$ cat config.mk
export PLATFORM = ihp-sg13g2
export DESIGN_NAME = mmu_tlb_flat
export DESIGN_NICKNAME = d
export VERILOG_FILES = /design/src/rtl/mmu_tlb_if.sv /design/src/rtl/mmu_tlb.sv /design/src/flat_wrapper.sv
export SDC_FILE = /design/constraint.sdc
export NUM_CORES = 1
export LEC_CHECK = 0
export ABC_AREA = 1
export BUFFER_PORTS_ARGS = -buffer_cell sg13g2_buf_1
export CELL_PAD_IN_SITES_DETAIL_PLACEMENT = 1
export CELL_PAD_IN_SITES_GLOBAL_PLACEMENT = 1
export CORE_MARGIN = 22
export CORE_UTILIZATION = 30
export CTS_BUF_LIST = sg13g2_buf_4 sg13g2_buf_8
export CTS_CLUSTER_SIZE = 6
export DETAILED_ROUTE_END_ITERATION = 16
export PLACE_DENSITY_LB_ADDON = 0.25
export SLEW_MARGIN = 20
export SYNTH_ARGS = -nofsm -noshare
export SYNTH_HDL_FRONTEND = slang
export SYNTH_SLANG_ARGS = --single-unit
$ cat constraint.sdc
create_clock -name clk -period 3.6 [get_ports clk]
set_input_delay 0.18 -clock clk [delete_from_list [all_inputs] [get_ports clk]]
set_output_delay 0.18 -clock clk [all_outputs]
set_load 0.005 [all_outputs]
$ cat src/rtl/mmu_tlb_if.sv
// Request/response and page-walk handshake bundle between the TLB and its neighbours.
// slave = TLB view, master = requester/walker view.
interface mmu_tlb_if #(
    parameter int VPN_W = 20,
    parameter int PPN_W = 20
);
    logic             req_valid;
    logic             req_ready;
    logic [31:0]      vaddr;
    logic [1:0]       acc_type;
    logic [1:0]       cur_priv;
    logic             resp_valid;
    logic [31:0]      paddr;
    logic             page_perm_r;
    logic             page_perm_w;
    logic             page_perm_x;
    logic             page_user;
    logic             resp_fault;
    logic             walk_req_valid;
    logic             walk_req_ready;
    logic [VPN_W-1:0] walk_vpn;
    logic             walk_rsp_valid;
    logic [PPN_W-1:0] walk_ppn;
    logic             walk_r;
    logic             walk_w;
    logic             walk_x;
    logic             walk_u;
    logic             walk_err;

    modport slave (
        input  req_valid, vaddr, acc_type, cur_priv,
        input  walk_req_ready, walk_rsp_valid, walk_ppn,
        input  walk_r, walk_w, walk_x, walk_u, walk_err,
        output req_ready, resp_valid, paddr,
        output page_perm_r, page_perm_w, page_perm_x, page_user, resp_fault,
        output walk_req_valid, walk_vpn
    );

    modport master (
        output req_valid, vaddr, acc_type, cur_priv,
        output walk_req_ready, walk_rsp_valid, walk_ppn,
        output walk_r, walk_w, walk_x, walk_u, walk_err,
        input  req_ready, resp_valid, paddr,
        input  page_perm_r, page_perm_w, page_perm_x, page_user, resp_fault,
        input  walk_req_valid, walk_vpn
    );
endinterface

$ cat src/rtl/mmu_tlb.sv
// Fully associative TLB with round-robin refill over a valid/ready walk port; hit/bypass respond at accept+1.
// Misses add walk latency + 2; req_ready is low while a miss is outstanding and responses cannot be stalled.
module mmu_tlb #(
    parameter int ENTRIES = 8,
    parameter int VPN_W   = 20,
    parameter int PPN_W   = 20
) (
    input  logic        clk,
    input  logic        rst,
    input  logic [31:0] csr_satp_q,
    input  logic        flush,
    mmu_tlb_if.slave    bus
);
    localparam int PTR_W = $clog2(ENTRIES);

    typedef struct packed {
        logic [VPN_W-1:0] tag;
        logic [PPN_W-1:0] ppn;
        logic             r;
        logic             w;
        logic             x;
        logic             u;
    } entry_t;

    typedef enum logic [1:0] {IDLE, WALK, WAIT, RESP} state_t;

    state_t             state_q;
    state_t             state_d;
    entry_t             ent_q [ENTRIES];
    logic [ENTRIES-1:0] vld_q;
    logic [PTR_W-1:0]   ptr_q;

    logic [31:0]        vaddr_q;
    logic [1:0]         acc_q;
    logic [1:0]         priv_q;
    logic               flushed_q;

    logic               resp_valid_q;
    logic [31:0]        paddr_q;
    logic               r_q;
    logic               w_q;
    logic               x_q;
    logic               u_q;
    logic               fault_q;

    logic               accept;
    logic               bypass;
    logic               hit;
    logic               walk_done;
    logic               fill_en;
    entry_t             hit_ent;
    entry_t             fill_ent;
    logic [VPN_W-1:0]   req_vpn;
    logic               unused_satp;

    function automatic logic perm_fault(input logic [1:0] acc, input logic [1:0] priv,
                                        input logic r, input logic w, input logic x, input logic u);
        return ((acc == 2'd0) && !r) || ((acc == 2'd1) && !w) || ((acc == 2'd2) && !x) ||
               ((priv == 2'd0) && !u) || ((priv == 2'd1) && u && (acc == 2'd2));
    endfunction

    assign unused_satp = ^csr_satp_q[30:0];
    assign req_vpn     = bus.vaddr[12 +: VPN_W];
    assign bypass      = !csr_satp_q[31] || (bus.cur_priv == 2'd3);

    // Tags are unique by construction, so the last match is the only match.
    always_comb begin
        hit     = 1'b0;
        hit_ent = '0;
        for (int i = 0; i < ENTRIES; i++) begin
            if (vld_q[i] && (ent_q[i].tag == req_vpn)) begin
                hit     = 1'b1;
                hit_ent = ent_q[i];
            end
        end
    end

    always_comb begin
        state_d = state_q;
        accept  = 1'b0;
        case (state_q)
            IDLE: begin
                if (bus.req_valid) begin
                    accept = 1'b1;
                    if (!bypass && !hit) state_d = WALK;
                end
            end
            WALK:    if (bus.walk_req_ready) state_d = WAIT;
            WAIT:    if (bus.walk_rsp_valid) state_d = RESP;
            RESP:    state_d = IDLE;
            default: state_d = IDLE;
        endcase
    end

    always_ff @(posedge clk) begin
        if (rst) state_q <= IDLE;
        else     state_q <= state_d;
    end

    assign bus.req_ready      = (state_q == IDLE);
    assign bus.walk_req_valid = (state_q == WALK);
    assign bus.walk_vpn       = vaddr_q[12 +: VPN_W];
    assign walk_done          = (state_q == WAIT) && bus.walk_rsp_valid;
    assign fill_en            = walk_done && !bus.walk_err && !flushed_q;

    // W^X: a writable page never keeps execute permission.
    always_comb begin
        fill_ent.tag = vaddr_q[12 +: VPN_W];
        fill_ent.ppn = bus.walk_ppn;
        fill_ent.r   = bus.walk_r;
        fill_ent.w   = bus.walk_w;
        fill_ent.x   = bus.walk_x && !bus.walk_w;
        fill_ent.u   = bus.walk_u;
    end

    always_ff @(posedge clk) begin
        if (fill_en) ent_q[ptr_q] <= fill_ent;
    end

    always_ff @(posedge clk) begin
        if (rst) begin
            vld_q        <= '0;
            ptr_q        <= '0;
            vaddr_q      <= '0;
            acc_q        <= '0;
            priv_q       <= '0;
            flushed_q    <= 1'b0;
            resp_valid_q <= 1'b0;
            paddr_q      <= '0;
            r_q          <= 1'b0;
            w_q          <= 1'b0;
            x_q          <= 1'b0;
            u_q          <= 1'b0;
            fault_q      <= 1'b0;
        end else begin
            resp_valid_q <= 1'b0;
            if (accept) begin
                vaddr_q   <= bus.vaddr;
                acc_q     <= bus.acc_type;
                priv_q    <= bus.cur_priv;
                flushed_q <= 1'b0;
                if (bypass) begin
                    resp_valid_q <= 1'b1;
                    paddr_q      <= bus.vaddr;
                    {r_q, w_q, x_q, u_q} <= 4'b1111;
                    fault_q      <= 1'b0;
                end else if (hit) begin
                    resp_valid_q <= 1'b1;
                    paddr_q      <= 32'({hit_ent.ppn, bus.vaddr[11:0]});
                    {r_q, w_q, x_q, u_q} <= {hit_ent.r, hit_ent.w, hit_ent.x, hit_ent.u};
                    fault_q      <= perm_fault(bus.acc_type, bus.cur_priv,
                                               hit_ent.r, hit_ent.w, hit_ent.x, hit_ent.u);
                end
            end else if (flush && (state_q != IDLE)) begin
                // The walk still completes and responds, but its result must not be cached.
                flushed_q <= 1'b1;
            end

            if (walk_done) begin
                resp_valid_q <= 1'b1;
                if (bus.walk_err) begin
                    paddr_q <= 32'({bus.walk_vpn, vaddr_q[11:0]});
                    {r_q, w_q, x_q, u_q} <= 4'b0000;
                    fault_q <= 1'b1;
                end else begin
                    paddr_q <= 32'({bus.walk_ppn, vaddr_q[11:0]});
                    {r_q, w_q, x_q, u_q} <= {fill_ent.r, fill_ent.w, fill_ent.x, fill_ent.u};
                    fault_q <= perm_fault(acc_q, priv_q,
                                          fill_ent.r, fill_ent.w, fill_ent.x, fill_ent.u);
                end
            end

            if (flush) begin
                vld_q <= '0;
                ptr_q <= '0;
            end else if (fill_en) begin
                vld_q[ptr_q] <= 1'b1;
                ptr_q        <= ptr_q + PTR_W'(1);
            end
        end
    end

    assign bus.resp_valid  = resp_valid_q;
    assign bus.paddr       = paddr_q;
    assign bus.page_perm_r = r_q;
    assign bus.page_perm_w = w_q;
    assign bus.page_perm_x = x_q;
    assign bus.page_user   = u_q;
    assign bus.resp_fault  = fault_q;
endmodule

$ cat src/flat_wrapper.sv
// flat-port wrapper written by rule: the top's interface ports become plain ports
module mmu_tlb_flat 
#(
    parameter int ENTRIES = 8,
    parameter int VPN_W   = 20,
    parameter int PPN_W   = 20
)
  (clk, rst, csr_satp_q, flush, bus_req_valid, bus_vaddr, bus_acc_type, bus_cur_priv, bus_walk_req_ready, bus_walk_rsp_valid, bus_walk_ppn, bus_walk_r, bus_walk_w, bus_walk_x, bus_walk_u, bus_walk_err, bus_req_ready, bus_resp_valid, bus_paddr, bus_page_perm_r, bus_page_perm_w, bus_page_perm_x, bus_page_user, bus_resp_fault, bus_walk_req_valid, bus_walk_vpn);
  mmu_tlb_if #(.VPN_W(VPN_W), .PPN_W(PPN_W)) bus_i ();
  input  logic clk;
  input  logic rst;
  input  logic [31:0] csr_satp_q;
  input  logic flush;
  input wire logic [$bits(bus_i.req_valid)-1:0] bus_req_valid;
  input wire logic [$bits(bus_i.vaddr)-1:0] bus_vaddr;
  input wire logic [$bits(bus_i.acc_type)-1:0] bus_acc_type;
  input wire logic [$bits(bus_i.cur_priv)-1:0] bus_cur_priv;
  input wire logic [$bits(bus_i.walk_req_ready)-1:0] bus_walk_req_ready;
  input wire logic [$bits(bus_i.walk_rsp_valid)-1:0] bus_walk_rsp_valid;
  input wire logic [$bits(bus_i.walk_ppn)-1:0] bus_walk_ppn;
  input wire logic [$bits(bus_i.walk_r)-1:0] bus_walk_r;
  input wire logic [$bits(bus_i.walk_w)-1:0] bus_walk_w;
  input wire logic [$bits(bus_i.walk_x)-1:0] bus_walk_x;
  input wire logic [$bits(bus_i.walk_u)-1:0] bus_walk_u;
  input wire logic [$bits(bus_i.walk_err)-1:0] bus_walk_err;
  output wire logic [$bits(bus_i.req_ready)-1:0] bus_req_ready;
  output wire logic [$bits(bus_i.resp_valid)-1:0] bus_resp_valid;
  output wire logic [$bits(bus_i.paddr)-1:0] bus_paddr;
  output wire logic [$bits(bus_i.page_perm_r)-1:0] bus_page_perm_r;
  output wire logic [$bits(bus_i.page_perm_w)-1:0] bus_page_perm_w;
  output wire logic [$bits(bus_i.page_perm_x)-1:0] bus_page_perm_x;
  output wire logic [$bits(bus_i.page_user)-1:0] bus_page_user;
  output wire logic [$bits(bus_i.resp_fault)-1:0] bus_resp_fault;
  output wire logic [$bits(bus_i.walk_req_valid)-1:0] bus_walk_req_valid;
  output wire logic [$bits(bus_i.walk_vpn)-1:0] bus_walk_vpn;
  assign bus_i.req_valid = bus_req_valid;
  assign bus_i.vaddr = bus_vaddr;
  assign bus_i.acc_type = bus_acc_type;
  assign bus_i.cur_priv = bus_cur_priv;
  assign bus_i.walk_req_ready = bus_walk_req_ready;
  assign bus_i.walk_rsp_valid = bus_walk_rsp_valid;
  assign bus_i.walk_ppn = bus_walk_ppn;
  assign bus_i.walk_r = bus_walk_r;
  assign bus_i.walk_w = bus_walk_w;
  assign bus_i.walk_x = bus_walk_x;
  assign bus_i.walk_u = bus_walk_u;
  assign bus_i.walk_err = bus_walk_err;
  assign bus_req_ready = bus_i.req_ready;
  assign bus_resp_valid = bus_i.resp_valid;
  assign bus_paddr = bus_i.paddr;
  assign bus_page_perm_r = bus_i.page_perm_r;
  assign bus_page_perm_w = bus_i.page_perm_w;
  assign bus_page_perm_x = bus_i.page_perm_x;
  assign bus_page_user = bus_i.page_user;
  assign bus_resp_fault = bus_i.resp_fault;
  assign bus_walk_req_valid = bus_i.walk_req_valid;
  assign bus_walk_vpn = bus_i.walk_vpn;
  mmu_tlb #(.ENTRIES(ENTRIES), .VPN_W(VPN_W), .PPN_W(PPN_W)) u_core (.clk(clk), .rst(rst), .csr_satp_q(csr_satp_q), .flush(flush), .bus(bus_i));
endmodule
== Yosys cells after proc, flatten, opt, wreduce, memory -nomap -nowiden ==
Memory sizes are Yosys's and may differ from the RTL's.
Index checks and enable logic that the tools add are counted.

* Flip-flop bits (word level): 88
* RAM bits: 352
* Input bits: 99
* Output and inout port bits: 60
* Word-level logic and storage cells: 163
* Memories: 1

{| class="wikitable"
|+ Memory list
! name !! words !! width !! read ports !! clocked after memory_dff !! wr ports !! RTL line !! RTL
|-
| u_core.ent_q || 8 || 44 || 8 || 0 || 1 || mmu_tlb.sv:29 || <nowiki>entry_t ent_q [ENTRIES];</nowiki>
|}

* Add/sub/neg operators: 1
* Order comparisons: 2
* Equality and inequality tests: 22
* Muxes and demuxes: 61
* Bitwise operators: 1
* Reduce and logical (&&, ||, !) cells: 61

{| class="wikitable"
|+ Operator list
! cell !! count
|-
| two-way mux 24 bit || 8
|-
| equality test 20 bit || 8
|-
| two-way mux 32 bit || 5
|-
| two-way mux 1 bit || 42
|-
| logical AND 1 bit || 27
|-
| logical NOT 1 bit || 13
|-
| equality test 2 x 1 -> 1 bit (second input constant) || 5
|-
| equality test 2 bit (second input constant) || 5
|-
| logical NOT 2 bit || 5
|-
| logical OR 1 bit || 9
|-
| two-way mux 2 bit || 4
|-
| OR 8 bit || 1
|-
| case mux 2 bit (4 select lines) || 1
|-
| inequality test 2 bit (second input constant) || 3
|-
| less-than comparator 3 x 4 -> 1 bit (second input constant) || 1
|-
| AND reduction 4 bit || 1
|-
| nonzero test 2 bit || 2
|-
| OR reduction 2 bit || 2
|-
| adder 3 x 1 -> 3 bit (second input constant) || 1
|-
| demux 1 bit (select 3 bit) || 1
|-
| greater-or-equal comparator 3 x 1 -> 1 bit (second input constant) || 1
|-
| nonzero test 3 bit || 1
|-
| inequality test 2 x 1 -> 1 bit (second input constant) || 1
|-
| AND reduction 2 bit || 1
|}

== Depth between registers and ports, before layout ==
Gate-level depths: netlist of run 1.
An unclocked memory read counts as a cell.

* Depth in word-level cells: 21
* Depth in mapped cells: 25
* Gate-level depth less buffers: 23

== Least setup slack after synthesis of run 1 ==
No wires, ideal clock.

* Path type: input to register
* From: input bus_vaddr[17]
* To: register u_core.paddr_q[19] (netlist: u_core.bus.paddr[19])
* Setup time: 119 ps
* Arrival: 1482 ps
* Data required time: 3481 ps
* Slack: 1999 ps
* Stages on the path: 20
* Buffers on the path: 5
* Path through: buf_8 -> buf_16 -> nand2b_2 -> nand2_1 -> nor2_1 -> nand2_2 -> nor2_2 -> nand2b_2 -> nor2b_2 -> buf_4 -> inv_2 -> buf_8 -> buf_4 -> a21oi_1 -> nand2_1 -> nand3_1 -> nand4_1 -> a21oi_2 -> nor3_2 -> a21o_1

* Word-level cells in the longest chain between the ends: 14
* Elaborated cells between the ends (all ways): 38
* Those cells by class: 8 x eq/ne; 20 x mux; 10 x reduce/logical

{| class="wikitable"
|+ RTL lines
! what !! RTL line !! RTL
|-
| start, declared || flat_wrapper.sv:15 || <nowiki>input wire logic [$bits(bus_i.vaddr)-1:0] bus_vaddr;</nowiki>
|-
| equality test 20 bit || mmu_tlb.sv:71 || <nowiki>if (vld_q[i] && (ent_q[i].tag == req_vpn)) begin</nowiki>
|-
| logical AND 1 bit || mmu_tlb.sv:71 ||
|-
| two-way mux 24 bit (8 in a row) || mmu_tlb.sv:71 ||
|-
| two-way mux 32 bit || mmu_tlb.sv:147 || <nowiki>end else if (hit) begin</nowiki>
|-
| two-way mux 32 bit || mmu_tlb.sv:142 || <nowiki>if (bypass) begin</nowiki>
|-
| two-way mux 32 bit || mmu_tlb.sv:137 || <nowiki>if (accept) begin</nowiki>
|-
| two-way mux 32 bit || mmu_tlb.sv:159 || <nowiki>if (walk_done) begin</nowiki>
|-
| end signal, assigned || mmu_tlb.sv:144 || <nowiki>paddr_q <= bus.vaddr;</nowiki>
|-
| end signal, assigned || mmu_tlb.sv:149 || <nowiki>paddr_q <= 32'({hit_ent.ppn, bus.vaddr[11:0]});</nowiki>
|-
| end signal, assigned || mmu_tlb.sv:162 || <nowiki>paddr_q <= 32'({bus.walk_vpn, vaddr_q[11:0]});</nowiki>
|-
| end, declared || mmu_tlb.sv:39 || <nowiki>logic [31:0] paddr_q;</nowiki>
|}

Parallel ways exist; a longest one is shown, timed or not. The select of a mux whose other input is x is not followed.
A chain may end at the register's enable or synchronous reset.

== Final worst setup path of run 1 ==
* From: input bus_vaddr[28]
* To: register u_core.r_q (netlist: u_core.bus.page_perm_r)

* Word-level cells in the longest chain between the ends: 14
* Elaborated cells between the ends (all ways): 38
* Those cells by class: 8 x eq/ne; 20 x mux; 10 x reduce/logical

{| class="wikitable"
|+ RTL lines
! what !! RTL line !! RTL
|-
| equality test 20 bit || mmu_tlb.sv:71 ||
|-
| logical AND 1 bit || mmu_tlb.sv:71 ||
|-
| two-way mux 24 bit (8 in a row) || mmu_tlb.sv:71 ||
|-
| two-way mux 1 bit || mmu_tlb.sv:147 ||
|-
| two-way mux 1 bit || mmu_tlb.sv:142 ||
|-
| two-way mux 1 bit || mmu_tlb.sv:137 ||
|-
| two-way mux 1 bit || mmu_tlb.sv:159 ||
|-
| end signal, assigned || mmu_tlb.sv:150 || <nowiki>{r_q, w_q, x_q, u_q} <= {hit_ent.r, hit_ent.w, hit_ent.x, hit_ent.u};</nowiki>
|-
| end signal, assigned || mmu_tlb.sv:167 || <nowiki>{r_q, w_q, x_q, u_q} <= {fill_ent.r, fill_ent.w, fill_ent.x, fill_ent.u};</nowiki>
|-
| end, declared || mmu_tlb.sv:40 || <nowiki>logic r_q;</nowiki>
|}

Parallel ways exist; a longest one is shown, timed or not. The select of a mux whose other input is x is not followed.

==> run metrics, run 1 <==
beginning of the worst register-to-register path u_core.state_q[1]; Reg-to-Reg End u_core.ent_q[1][43]; compound-cell area share of the yosys netlist 15.8%; Initial Util 30.3%; area added between synthesis and finish 14.0%; CTS tree built; pins over their fanout limit 1; mapped cell area 43700 um2; die area 181000 um2; most common cell after layout, fill and taps aside nand2_1; Post-CTS Resized 0; Well Taps 0; Detail Placement HPWL 100 mm; crit-path max FO 8; Final Hold Vio Count 0; Max-Slew Margin vs Limit 70.3%; CP Capture Type flip-flop; worst r2r path cells 15; chip height 426 um; crit path kind in -> reg; r2r setup slk 1040 ps; drt wl/cell 34.3 um; synthesized-area fraction occupied by and/or/nand/nor cells 23.1%; post-synthesis xor/xnor area fraction 1.16%; Worst VDD drop 6.96 mV; proportion of layout cells with a drive suffix above 1 6.10%; placer congestion estimate 0.494; top cell family by delay on the critical path simple AND/OR/NAND/NOR gates; syn_area_per_cell 14.7 um2; total leakage power 5.74 uW; DRT iter0 DRCs 1072; Mapped Cells 2976; Nets 3813; post-synth cell types 37; post-route ant nets 0; drt total wl 128 mm; Synth area leaders dfrbpq_1, nand2_1, o21ai_1; setup_tns 0 ps; PnR Total Power 11300 uW; clock root buffer buf_8; Antenna diodes 0; Core ar. 144000 um2; Final Skew 12.7 ps; Hold Path Class in -> reg; Critical Path Stages 19; CP startpoint bus_vaddr[28]; most frequent cells in the layout nand2_1, o21ai_1, dfrbpq_1, tiehi, buf_1; io pins 159; Via-to-Cell Ratio 5.77; Seq/Total Area, Yosys 49.3%; CP peak stage delay 310 ps; Overflow after GRT 0; Storage cell area 21600 um2; CTS Buf Count 91; # DRC 0; WP data required 3840 ps; Worst Path Buf+Inv 5; status finished with violations; IO Port Bufs 127; multi-input logic area 17500 um2; Filler cells 10700; Die W 426 um; flops & latches, synth 440; mux cell area share after synthesis 0.0415%; initial antenna violation count 0; pin count of the biggest net entering global routing 17; Period Utilization, post-route 71.5%; CP Launch Type input pin; pwr dens 227 nW/um2; minimum clock period 2570 ps; Synth area leader dfrbpq_1; vias in the first global route 22200; clk sink count 440; cells along the critical path buf_1 -> inv_8 -> buf_1 -> nand2_1 -> nand2_2 -> nor2_1 -> nand2_1 -> nor2_2 -> nand2b_2 -> nor2b_2 -> nor2_2 -> nand4_1 -> nand3b_1 -> nand2_2 -> nand2_2 -> nor2_2 -> buf_1 -> inv_2 -> o21ai_1; CTS max path bufs 3; H-Tree Depth 4; share of the synthesized area in the top cell type 49.3%; Worst-Skew Late Latency 390 ps; synth warn 1; Slew Viols, Final 0; 1st-pass router iterations 5; clock slew at reported path FFs 30 ps; Least-Margin Pin Slew 744 ps; crit path DAT 2820 ps; prevailing post-synth register cell dfrbpq_1; largest family of logic cells by synthesized area simple AND/OR/NAND/NOR gates; GRT Util Overall 9.06%; via count 21500; Final setup viols 0; RSZ-0062 raised after global routing no; first-pass GRT wire length 181 mm; row count 100; Max Freq 388 MHz; failing checks fanout limit; slowest stage cell, crit path buf_1; crit path to u_core.bus.page_perm_r; max_cap viols 0
-- routing by layer --
layer | track usage [%] | vias up | routed length, um
Metal3 | 15.6 | 325 | 60400
Metal4 | 0.165 | 0 | 3070
Metal1 | - | 11100 | -
Metal2 | 21.0 | 10100 | 64200
Metal5 | 0 | - | 0
-- what timing repair did --
item,4_1_cts,5_1_grt
setup buffers,0,0
hold endpoints to repair,46,0
hold buffers,37,0
-- metrics by stage --
step	area, um2	hold WS, ps	setup WS, ps	cells	util, %
after floorplan	46900	265	2000	3415	-
after global placement	46900	275	580	3584	32.5
after detailed placement	46900	280	606	3584	32.5
after CTS	49800	6.79	977	3719	34.5
after global routing	49800	8.04	707	3719	34.5
final	49800	57.8	1030	3719	34.5
-- how the worst min path moves through the flow --
stage	from	to	slack (ps)	cells after the start
finish	rst	u_core.state_q[1]	60	2
global route	bus_walk_ppn[16]	u_core.ent_q[3][20]	8	3
CTS	bus_walk_ppn[11]	u_core.ent_q[3][15]	7	3
detailed placement	u_core.ent_q[1][21]	u_core.ent_q[1][21]	280	2
global placement	u_core.ent_q[5][3]	u_core.ent_q[5][3]	280	2
floorplan	u_core.ent_q[1][12]	u_core.ent_q[1][12]	270	2
-- logic make-up (layout without fill, tap and decap cells) --
kind of cell,Yosys count,in the layout
AO/OA/AOI/OAI,748,748
multiplexers,1,1
AND/OR/NAND/NOR,1249,1249
other,1,440
XOR/XNOR,35,35
flip-flops,440,440
buffers and inverters,502,806
-- sequential cells by signal, indices dropped and copies added (netlist names), 2 cells and up --
register and count:
u_core.acc_q 2, u_core.bus.paddr 32, u_core.ent_q 352, u_core.priv_q 2
u_core.ptr_q 3, u_core.state_q 2, u_core.vaddr_q 32, u_core.vld_q 8
-- area by class of cell --
cell class / count / share of cell area, %
clock buffer: 97 / 4.59
tie: 440 / 6.41
timing repair buffer: 422 / 6.91
inverter: 286 / 3.56
sequential: 440 / 43.3
clock inverter: 1 / 0.0219
multi-input combinational: 2033 / 35.2
-- synth_stat cells (2+ instances only) --
library cell    n
inv_1         252
a21oi_1       164
nand3b_1        6
nor2b_1        49
nor2_2         20
and3_1          3
buf_16          7
nand3_1       133
nand4_1        38
inv_2           9
nand2_2        33
nor3_1         28
buf_4          29
a21o_1          8
a221oi_1        4
inv_4          16
nand2_1       711
nor3_2         10
nor4_1         14
nor2b_2         7
a22oi_1        37
buf_1          88
inv_8           9
nand2b_2        2
a21oi_2         3
buf_8          42
nor4_2          2
nand2b_1       25
xnor2_1        22
buf_2          50
xor2_1         13
dfrbpq_1      440
nor2_1        165
and2_1          3
o21ai_1       532
-- power by group --
part | switching, uW | internal [uW] | total (uW)
clock network | 1440 | 1980 | 3420
registers | 114 | 6900 | 7020
logic | 591 | 258 | 850
Power figures use the tool's default switching activity.
==> run 2, diff against run 1 <==
--- a/config.mk
+++ b/config.mk
@@ -5,7 +5,7 @@
 export SDC_FILE = /design/constraint.sdc
 export NUM_CORES = 1
 export LEC_CHECK = 0
-export ABC_AREA = 1
+export ABC_AREA = 0
 export BUFFER_PORTS_ARGS = -buffer_cell sg13g2_buf_1
 export CELL_PAD_IN_SITES_DETAIL_PLACEMENT = 1
 export CELL_PAD_IN_SITES_GLOBAL_PLACEMENT = 1
==> constraint.sdc (replaced) <==
create_clock -name clk -period 2.1 [get_ports clk]
set_input_delay 0.105 -clock clk [delete_from_list [all_inputs] [get_ports clk]]
set_output_delay 0.105 -clock clk [all_outputs]
set_load 0.005 [all_outputs]
==> run metrics, run 2 <==
status finished with violations; failing checks fanout limit; GRT Util Overall 8.45% (-0.61 points); prevailing post-synth register cell dfrbpq_1; Antenna diodes 0 (unchanged); area added between synthesis and finish 21.6%; Worst VDD drop 10.4 mV (+50%); most used cell, CP buf_2; Least-Margin Pin Slew 469 ps (-274 ps); row count 98 (-2.0%); r2r setup slk 60 ps (-980 ps); Nets 3016 (-21%); max_cap viols 0 (unchanged); top cell family by delay on the critical path simple AND/OR/NAND/NOR gates; Detail Placement HPWL 88.8 mm (-11%); max reg flops 352 (unchanged); chip height 415 um (-2.4%); placer congestion estimate 0.483 (-2.2%); most common cell in the netlist dfrbpq_1; Period Utilization, post-route 96.9%; cells along the critical path xnor2_1 -> buf_1 -> nand4_1 -> nor4_1 -> buf_2 -> and2_1 -> nand3b_1 -> buf_8 -> buf_2 -> a21oi_1 -> o21ai_1 -> nand2_2 -> a221oi_1; synth warn 1 (unchanged); Seq/Total Area, Yosys 52.1% (+2.8 points); routed wl Metal3 52.7 mm (-13%); mux cell area share after synthesis 15.6% (+16 points); Mapped Cells 2032 (-32%); Synth area leader dfrbpq_1; slowest stage cell, crit path nor4_1; post-synthesis xor/xnor area fraction 5.97% (+4.8 points); Max Freq 491 MHz; Synth area leaders dfrbpq_1, mux2_1, xnor2_1; crit path kind reg -> reg; share of the synthesized area in the top cell type 52.1% (+2.8 points); Largest Register u_core.ent_q; minimum clock period 2040 ps; Worst-Skew Late Latency 400 ps (about the same); Hold Path Class in -> reg; via count 17500 (-18%); proportion of layout cells with a drive suffix above 1 10.0% (+3.9 points); post-synth cell types 38 (+2.7%); mapped cell area 41400 um2 (-5.4%); dpl cells 2772 (-23%); worst slack, placed -173 ps (-779 ps); Final Non-Filler Cells 2922 (-21%); setup_tns 0 ps (unchanged); top sig layer Metal5; Slew Viols, Final 0 (unchanged); Die W 415 um (-2.4%); io pins 159 (unchanged); pwr dens 375 nW/um2 (+65%); Core ar. 137000 um2 (-4.7%); DRT iter0 DRCs 815 (-24%); crit path DAT 2300 ps (-520 ps); IO Port Bufs 127 (unchanged); post-route ant nets 0 (unchanged); Initial Util 30.1% (-0.21 points); synthesized-area fraction occupied by and/or/nand/nor cells 12.3% (-11 points); pin count of the biggest net entering global routing 17 (unchanged); # DRC 0 (unchanged); largest family of logic cells by synthesized area multiplexers; H-Tree Depth 4 (unchanged); CP Launch Type flip-flop; Filler cells 9403 (-12%); PnR Total Power 18900 uW (+67%); Final setup viols 0 (unchanged); die area 172000 um2 (-4.8%); DRT Metal2 WL 58.1 mm (-9.5%); compound-cell area share of the yosys netlist 7.50% (-8.3 points); CP Capture Type flip-flop; most frequent cells in the layout dfrbpq_1, tiehi, buf_1; pins over their fanout limit 1 (unchanged); clock root buffer buf_8; flops & latches, synth 440 (unchanged); syn_area_per_cell 20.4 um2 (+39%); drt total wl 113 mm (-11%); first-pass GRT wire length 160 mm (-12%); final worst-path setup slack 64.9 ps (-960 ps); CTS Buf Count 91 (unchanged); Final Skew 29.5 ps (+16.8 ps); WL Metal4 2.35 mm (-23%); 1st-pass router iterations 4 (-1); Final Hold Vio Count 0 (unchanged); Via-to-Cell Ratio 6.00 (+4.0%); Max-Slew Margin vs Limit 81.3% (+11 points); total leakage power 5.49 uW (-4.4%); WP data required 2360 ps (-1480 ps); initial antenna violation count 0 (unchanged); Well Taps 0 (unchanged); Synth top cells by count dfrbpq_1, mux2_1, nand2_1; CTS max path bufs 3 (unchanged); CP peak stage delay 200 ps (-110 ps); clock slew at reported path FFs 30 ps (about the same); vias in the first global route 18800 (-16%); drt wl/cell 38.7 um (+13%); CTS tree built; clk sink count 440 (unchanged); Worst Path Buf+Inv 4 (-1); Overflow after GRT 0 (unchanged); crit-path max FO 7 (-1)
==> run 2: kinds of logic (layout without fill, tap and decap cells) <==
group	after synthesis	in the layout
XOR/XNOR	170	170
buffers and inverters	248	699
multiplexers	355	355
AO/OA/AOI/OAI	298	298
flip-flops	440	440
AND/OR/NAND/NOR	520	520
other	1	440
==> run 2: cell type report <==
type | instances | area [um2] | share of cell area, %
clock buffer | 97 | 2290 | 4.55
clock inverter | 1 | 10.9 | 0.0216
inverter | 15 | 83.5 | 0.166
multi-input combinational | 1343 | 17200 | 34.2
sequential | 440 | 21600 | 42.8
tie | 440 | 3190 | 6.35
timing repair buffer | 586 | 5950 | 11.8
==> run 2: metrics by stage <==
| stage | instance area [um2] | util, % | hold WS [ps] |
|---|---|---|---|
| after floorplan | 44500 | - | 211 |
| after global placement | 47200 | 34.3 | 282 |
| after detailed placement | 47200 | 34.3 | 286 |
| after CTS | 50000 | 36.3 | 2.36 |
| after global routing | 50300 | 36.6 | 16.7 |
| final | 50300 | 36.6 | 67.1 |
==> run 2: worst paths after layout <==
check,start,end,cells past startpoint
hold reg to reg,u_core.ent_q[1][1],u_core.ent_q[1][1],2
hold / removal,bus_vaddr[30],u_core.vaddr_q[30],4
setup reg to reg,u_core.ent_q[6][26],u_core.bus.paddr[17],13
setup / recovery,u_core.ent_q[6][26],u_core.bus.paddr[17],13
==> run 2: what timing repair did <==
item / CTS / global route
setup buffers: 0 / 16
endpoints found under the setup margin: 0 / 95
hold buffers: 30 / 6
endpoints found under the hold margin: 57 / 11
resized for setup: 0 / 24
==> run 2: metal layers <==
| metal | global-route usage (%) | vias to the layer above |
|---|---|---|
| Metal1 | - | 8866 |
| Metal2 | 19.9 | 8350 |
| Metal3 | 14.3 | 327 |
| Metal4 | 0.168 | 2 |
| Metal5 | 0 | - |
==> run 2: report_power, final <==
group / total (uW) / switching (uW) / internal [uW]
clock: 5860 / 2470 / 3390
combinational: 1180 / 711 / 470
sequential: 11800 / 144 / 11700
==> run 2: worst register-to-register path, stage by stage (launching register included) <==
cell and delay, ps:
dfrbpq_1 190, xnor2_1 180, buf_1 120, nand4_1 110
nor4_1 200, buf_2 180, and2_1 160, nand3b_1 160
buf_8 130, buf_2 100, a21oi_1 40, o21ai_1 70
nand2_2 120, a221oi_1 160
